### config.mk
export PLATFORM = ihp-sg13g2
export DESIGN_NAME = i2s_tdm_tx
export DESIGN_NICKNAME = d
export VERILOG_FILES = /design/src/rtl/i2s_tdm_tx.sv
export SDC_FILE = /design/constraint.sdc
export NUM_CORES = 1
export LEC_CHECK = 0
export ABC_AREA = 1
export BUFFER_PORTS_ARGS = -buffer_cell sg13g2_buf_2
export CORE_UTILIZATION = 40
export CTS_CLUSTER_SIZE = 6
export DETAILED_ROUTE_END_ITERATION = 7
export PLACE_DENSITY = 0.68
export SLEW_MARGIN = 20
export SYNTH_ARGS = -nofsm -noshare
export SYNTH_HDL_FRONTEND = slang
export SYNTH_SLANG_ARGS = --single-unit
### constraint.sdc
create_clock -name sclk -period 3.43 [get_ports sclk]
set_input_delay 0.686 -clock sclk [delete_from_list [all_inputs] [get_ports sclk]]
set_output_delay 0.686 -clock sclk [all_outputs]
set_load 0.005 [all_outputs]
### src/rtl/i2s_tdm_tx.sv
`default_nettype none
// ============================================================================
// Module   : i2s_tdm_tx
// Purpose  : Multi-channel serial audio transmitter and bus master. It derives
//            lrclk and sdata from sclk in I2S, left-justified, right-justified
//            or DSP/TDM framing. Frames enter through a valid/ready handshake
//            into a one-frame holding buffer. A frame start that finds the
//            holding buffer empty sends a zero frame and pulses underrun.
// Ports    : sclk        bit clock; every state update is on its falling edge
//            rst         asynchronous reset, active-high
//            en          transmitter enable
//            fmt         0 I2S, 1 left-justified, 2 right-justified, 3 DSP/TDM
//            in_data     one frame; slot k at [(k+1)*AUDIO_DW-1 : k*AUDIO_DW]
//            in_valid    in_data is valid
//            in_ready    holding buffer empty
//            lrclk       frame sync
//            sdata       serial data, MSB first
//            frame_start one-cycle pulse while slot 0, bit 0 is driven
//            underrun    one-cycle pulse at a frame start with no frame held
// Option   : define I2S_TDM_REPEAT_ON_UNDERRUN_EN to retransmit the previous
//            frame on underrun instead of sending zeros.
// Revision : 1.0 - initial release
// ============================================================================
module i2s_tdm_tx #(
  parameter int AUDIO_DW = 24,
  parameter int SLOT_W   = 32,
  parameter int CHANNELS = 2
) (
  input  logic                         sclk,
  input  logic                         rst,
  input  logic                         en,
  input  logic [1:0]                   fmt,
  input  logic [CHANNELS*AUDIO_DW-1:0] in_data,
  input  logic                         in_valid,
  output logic                         in_ready,
  output logic                         lrclk,
  output logic                         sdata,
  output logic                         frame_start,
  output logic                         underrun
);

  localparam int c_BW = (SLOT_W > 1) ? $clog2(SLOT_W) : 1;
  localparam int c_SW = $clog2(CHANNELS);
  localparam int c_FW = CHANNELS * AUDIO_DW;
  localparam logic [c_BW-1:0] c_B_LAST  = c_BW'(SLOT_W - 1);
  localparam logic [c_SW-1:0] c_S_LAST  = c_SW'(CHANNELS - 1);
  localparam logic [1:0]      c_FMT_I2S = 2'd0;
  localparam logic [1:0]      c_FMT_LJ  = 2'd1;
  localparam logic [1:0]      c_FMT_RJ  = 2'd2;
  localparam logic [1:0]      c_FMT_DSP = 2'd3;

  logic [c_BW-1:0]     r_b;
  logic [c_SW-1:0]     r_s;
  logic [1:0]          r_fmt;
  logic [c_FW-1:0]     r_hold;
  logic                r_hold_full;
  logic [c_FW-1:0]     r_active;
  logic                r_dly;
  logic                r_lrclk;
  logic                r_sdata;
  logic                r_fs;
  logic                r_ur;

  logic                w_fs;
  logic [1:0]          w_fmt;
  logic [c_FW-1:0]     w_active;
  logic [AUDIO_DW-1:0] w_word;
  int                  w_idx;
  logic                w_l;
  logic                w_upper;
  logic                w_lr;
  logic                w_sd;

  // At a frame start the newly latched fmt and the newly selected frame must
  // already govern the bit driven on that same edge, so bypass the registers.
  always_comb begin
    w_fs     = en && (r_b == '0) && (r_s == '0);
    w_fmt    = w_fs ? fmt : r_fmt;
    w_active = r_active;
    if (w_fs) begin
      if (r_hold_full) begin
        w_active = r_hold;
      end else begin
`ifdef I2S_TDM_REPEAT_ON_UNDERRUN_EN
        w_active = r_active;
`else
        w_active = '0;
`endif
      end
    end
  end

  always_comb begin
    w_word = '0;
    for (int k = 0; k < CHANNELS; k++) begin
      if (int'(r_s) == k) w_word = w_active[k*AUDIO_DW +: AUDIO_DW];
    end
  end

  // Sample bit index for the current slot position; an index outside
  // 0..AUDIO_DW-1 is padding and drives 0. Right-justified aligns the LSB to
  // the last bit of the slot, all other formats align the MSB to bit 0.
  always_comb begin
    w_idx = (w_fmt == c_FMT_RJ) ? (SLOT_W - 1 - int'(r_b))
                                : (AUDIO_DW - 1 - int'(r_b));
    w_l   = 1'b0;
    for (int j = 0; j < AUDIO_DW; j++) begin
      if (w_idx == j) w_l = w_word[j];
    end
  end

  always_comb begin
    w_upper = (int'(r_s) >= (CHANNELS / 2));
    case (w_fmt)
      c_FMT_I2S: w_lr = w_upper;
      c_FMT_DSP: w_lr = w_fs;
      default:   w_lr = ~w_upper;
    endcase
    // I2S and DSP take the one-bit-late copy of the base stream.
    w_sd = ((w_fmt == c_FMT_LJ) || (w_fmt == c_FMT_RJ)) ? w_l : r_dly;
  end

  always_ff @(negedge sclk or posedge rst) begin
    if (rst) begin
      r_b         <= '0;
      r_s         <= '0;
      r_fmt       <= '0;
      r_hold      <= '0;
      r_hold_full <= 1'b0;
      r_active    <= '0;
      r_dly       <= 1'b0;
      r_lrclk     <= 1'b0;
      r_sdata     <= 1'b0;
      r_fs        <= 1'b0;
      r_ur        <= 1'b0;
    end else begin
      // Accepting and consuming are mutually exclusive: accept needs the
      // holding buffer empty, consume needs it full.
      if (in_valid && !r_hold_full) begin
        r_hold      <= in_data;
        r_hold_full <= 1'b1;
      end
      if (!en) begin
        r_b     <= '0;
        r_s     <= '0;
        r_dly   <= 1'b0;
        r_lrclk <= 1'b0;
        r_sdata <= 1'b0;
        r_fs    <= 1'b0;
        r_ur    <= 1'b0;
      end else begin
        if (w_fs) begin
          r_fmt    <= fmt;
          r_active <= w_active;
          if (r_hold_full) r_hold_full <= 1'b0;
        end
        r_ur    <= w_fs && !r_hold_full;
        r_fs    <= w_fs;
        r_lrclk <= w_lr;
        r_sdata <= w_sd;
        r_dly   <= w_l;
        if (r_b == c_B_LAST) begin
          r_b <= '0;
          r_s <= (r_s == c_S_LAST) ? '0 : r_s + 1'b1;
        end else begin
          r_b <= r_b + 1'b1;
        end
      end
    end
  end

  assign in_ready    = ~r_hold_full;
  assign lrclk       = r_lrclk;
  assign sdata       = r_sdata;
  assign frame_start = r_fs;
  assign underrun    = r_ur;

endmodule
`default_nettype wire

Yosys cells after proc, flatten, opt, wreduce, memory -nomap -nowiden
Cells that the tools add are included.

storage, ports and cells
  bits in latches = 0
  RAM bits = 0
  bits in read-only memories = 0
  memories = 0
  output and inout port bits = 5
  bits in registers = 110
  bits of input ports = 54
  word-level logic and storage cells = 102

operators by class
  equality and inequality tests = 28
  $add $sub $neg = 4
  multiply operators = 0
  div/mod/pow operators = 0
  muxes and demuxes = 45
  bitwise logic cells = 3
  shifts and indexed selects = 0
  reduce and logical (&&, ||, !) cells = 10
  magnitude comparators = 1

operators with widths
  operator                                                            count
  32-bit by 5-bit == test with 1-bit output (second input constant)   8
  32-bit by 6-bit == test with 1-bit output (second input constant)   8
  32-bit by 4-bit == test with 1-bit output (second input constant)   4
  48-bit two-way mux                                                  2
  32-bit by 3-bit == test with 1-bit output (second input constant)   2
  1-bit two-way mux                                                   37
  32-bit by 2-bit == test with 1-bit output (second input constant)   1
  32-bit zero test                                                    1
  32-bit two-way mux                                                  1
  24-bit two-way mux                                                  1
  5-bit by 5-bit subtractor with 6-bit output (first input constant)  2
  5-bit two-way mux                                                   2
  5-bit by 1-bit adder with 5-bit output (second input constant)      1
  5-bit == test (second input constant)                               1
  5-bit zero test                                                     1
  2-bit == test (second input constant)                               2
  1-bit logical AND                                                   4
  1-bit NOT                                                           3
  2-bit by 1-bit == test with 1-bit output (second input constant)    1
  2-bit zero test                                                     1
  2-bit two-way mux                                                   1
  2-bit by 1-bit != test with 1-bit output (second input constant)    1
  1-bit one-hot mux with 2 select lines                               1
  2-bit AND reduction                                                 1
  other kinds (4)                                                     4

Depth between registers and ports, before layout
  word-level depth = 33
  depth in mapped cells = 23
  depth with buffers taken out = 21

==> impl_results.md <==
- Most frequent cells in the layout: 140 x sg13g2_nand2_1, 137 x sg13g2_inv_1, 110 x sg13g2_dfrbpq_1
- End of the critical path: sdata
- CTS buffer count: 17
- Per-cell routed wire length: between 20 and 25 microns
- Final antenna diode count: 0
- Total track usage: 7.04%
- Part of the total power dissipated in the clock network: between 20 and 30%
- Net Count, Synth: 566
- Remaining Overflow, GRT: 0
- Initial core utilization: 41.5%
- Critical Path Source: en
- Well-tap cell count: 0
- Data required time of the worst path: roughly 1.9 ns
- Sequential cell area fraction in the yosys report: 58.1%
- Total power per unit cell area: around 410 mW/mm^2
- Skew-Pair Late Insertion Delay: between 0.3 and 0.4 ns
- Crit end category: flip-flop
- Per-cell via count in the routed design: between 5 and 6
- Number of pins with negative max-slew slack in the final report: 0
- Clock tree from TritonCTS: built
- Leading post-synthesis cells by cell area: sg13g2_dfrbpq_1 58%, sg13g2_nand2_1 11%, sg13g2_mux2_1 9.2%
- Switching part of the total: 23.4%
- Total of warnings raised by yosys: 1
- Starting DRC count in detailed routing: 260
- Gate count of the mapped netlist: about 510
- Number of clock sinks seen by CTS: 110
- Critical Setup Path Class: input port to flip-flop
- Number of placed I/O pins: 59
- Arr. time, crit path: between 2 and 2.5 ns
- Iteration count of the initial detailed-routing pass: 4
- Remaining routing DRC violations: 0
- Pin count of the biggest net entering global routing: 17
- Most common library cell in the layout ignoring fill and taps: sg13g2_nand2_1
- Area leader, netlist: sg13g2_dfrbpq_1
- Mean Syn Cell Area: roughly 18 sq um
- Result of the run: complete, but fails checks
- Worst-margin pin slew: a little over 0.4 ns
- Non-filler cells in the finished layout: around 770
- Number of max-fanout violations in the final report: 1
- Root Buffer Master: sg13g2_buf_8
- Routed via count: between 4000 and 5000
- Fraction of synthesized cell area taken by the top area cell type: 58.1%
- Unique masters post-synth: 28
- Clock Pin Slew Worst Setup and Hold Paths: 0.03 ns
- Dpl hpwl: ~13000 microns
- Synthesized area: between 0.009 and 0.01 sq mm
- PortBufs: 58
- Drt total wl: around 18000 microns
- Post-placement cell count: approximately 630
- Depth of the most critical reg-to-reg path: 18
- Share of cells above drive strength 1: between 10% and 20%
- Fraction of power consumed by sequential logic: between 50% and 60%
- Final setup slack of the worst path: -0.117 ns
- Filler cell count in the final layout: around 1300
- Synth-to-Final Area Change: 26.8%
- Hold Violations, Final: 0
- Worst hold path class: flip-flop to flip-flop
- Flip-flop and latch count after synthesis: 110
- Worst flop-to-flop path startpoint: r_b[2]
- Post-detailed-route count of antenna-violating nets: 0
- Max-slew headroom: a little over four fifths
- Antenna violations before repair: 0
- Internal Dissipation: ~3700 uW
- Height of the chip: about 190 microns
- Post-layout nets: about 820
- Max-capacitance violation count: 0
- Count of endpoints failing setup in the final report: 2
- Overall die area: between 0.03 and 0.04 sq mm
- Clock skew after layout: approximately 0.016 ns
- Core Region: between 0.02 and 0.025 sq mm
- Switch Pwr: ~1100 uW
- Violated checks: fanout limit, setup timing
- P_leak: 0.735 uW
- Worst VDD drop: ~7 mV
- CTS H-tree depth: 4
- Routability Congestion: between 0.4 and 0.5
- Portion of total power attributed to combinational logic: 17.9%
- Startpoint kind of the worst setup timing path: input port
- First-pass GRT wire length: roughly 29000 microns
- Number of global-route vias before repair: about 4400
- RSZ-0062 raised after global routing: yes
- Reg-to-reg setup timing slack: 1.49 ns
- Die boundary width: approximately 190 microns
- Worst Path Max Fanout: 8
- CTS Hold Buffers Added: 0
- CTS max path bufs: 2
- Final-layout setup total negative slack: -0.212 ns
- Reg2Reg Capture Point: sdata
- Rows: 39
## metrics by stage
stage                     instance area (sq um)  hold slack (ns)  setup slack (ns)  util [%]  power, uW
after floorplan                            9280            0.269            -0.238         -       3330
after global placement                    10300            0.286            -0.460      45.9       3580
after detailed placement                  10300            0.292            -0.496      45.9       3610
after CTS                                 11800            0.302            -0.110      52.6       4860
after global routing                      11800            0.328            -0.233      52.6       5110
final                                     11800            0.298            -0.117      52.6       4840
## cell type report
| cell class | instances | area [sq um] | share of cell area (%) |
|---|---|---|---|
| Clock buffer | 17 | 749 | 6.37 |
| Clock inverter | 112 | 610 | 5.18 |
| Inverter | 28 | 172 | 1.46 |
| Multi-Input combinational cell | 346 | 3400 | 28.9 |
| Sequential cell | 110 | 5390 | 45.8 |
| Timing Repair Buffer | 156 | 1450 | 12.3 |
## critical path: stages
cell and delay, ns:
sg13g2_buf_16 0.05, sg13g2_nand2_2 0.05, sg13g2_nor2_2 0.08, sg13g2_nand2_2 0.08, sg13g2_buf_8 0.12, sg13g2_buf_2 0.10, sg13g2_nand2_1 0.04, sg13g2_o21ai_1 0.07
sg13g2_and2_1 0.09, sg13g2_a21oi_1 0.09, sg13g2_nand2b_1 0.09, sg13g2_nand2_1 0.05, sg13g2_nor2_1 0.06, sg13g2_nor2b_1 0.10, sg13g2_nand2_1 0.05, sg13g2_nand3_1 0.07
sg13g2_nand2_2 0.05, sg13g2_nor2b_2 0.06, sg13g2_nor2b_2 0.03
## metal layers
layer	track usage [%]	routed length, microns
Metal3	10.7	7440
Metal4	0.0377	457
Metal2	18.3	9890
Metal5	0	19
## repair_timing
item                                   4_1_cts  5_1_grt
resized for setup                           11        4
setup buffers                               10        1
setup endpoints to repair                    2        3
endpoints found under the hold margin        0        0
pin swaps                                    9       11
## power groups by stage
stage          clock (uW)  combinational, uW  sequential (uW)
2_1_floorplan         138                614             2570
3_3_place_gp          138                821             2620
3_5_place_dp          138                841             2630
4_1_cts              1360                872             2630
5_1_grt              1470                975             2660
6_report             1350                866             2620
## synthesized netlist by cell type (all sizes together)
| library cell | number |
|---|---|
| nor2 | 25 |
| a21o | 1 |
| and2 | 2 |
| nor2b | 8 |
| nand2b | 4 |
| nand4 | 12 |
| inv | 29 |
| dfrbpq | 110 |
| xnor2 | 1 |
| a21oi | 14 |
| buf | 27 |
| nand2 | 155 |
| and3 | 2 |
| mux2 | 47 |
| a22oi | 6 |
| nand3 | 16 |
| o21ai | 46 |
| nand3b | 1 |
| nor3 | 6 |
## sequential cells by signal (all words and copies together), names as in the netlist
signal and flops:
r_active 48, r_hold 48, r_b 5, r_fmt 2, frame_start 1, lrclk 1, r_dly 1, r_hold_full 1
r_s 1, sdata 1, underrun 1
## how the worst min path moves through the flow
| stage | startpoint | depth (start not counted) | slack, ns | endpoint |
|---|---|---|---|---|
| final | r_active[36] | 2 | 0.30 | r_active[36] |
| after global routing | r_active[33] | 2 | 0.33 | r_active[33] |
| after CTS | r_active[36] | 2 | 0.30 | r_active[36] |
| after detailed placement | r_active[11] | 2 | 0.29 | r_active[11] |
| after global placement | r_hold[46] | 2 | 0.29 | r_hold[46] |
| after floorplan | r_hold[46] | 2 | 0.27 | r_hold[46] |
## logic make-up after synthesis
kind of cell,count (synthesis),share of synthesized area (%)
xor gates and xnor gates,1,0.156
AOI/OAI and AO/OA,67,6.70
and+or+nand+nor,231,20.4
DFF,110,58.1
buffers and inverters,56,5.51
muxes,47,9.19
Note: power is estimated with default switching activity, not from simulation.
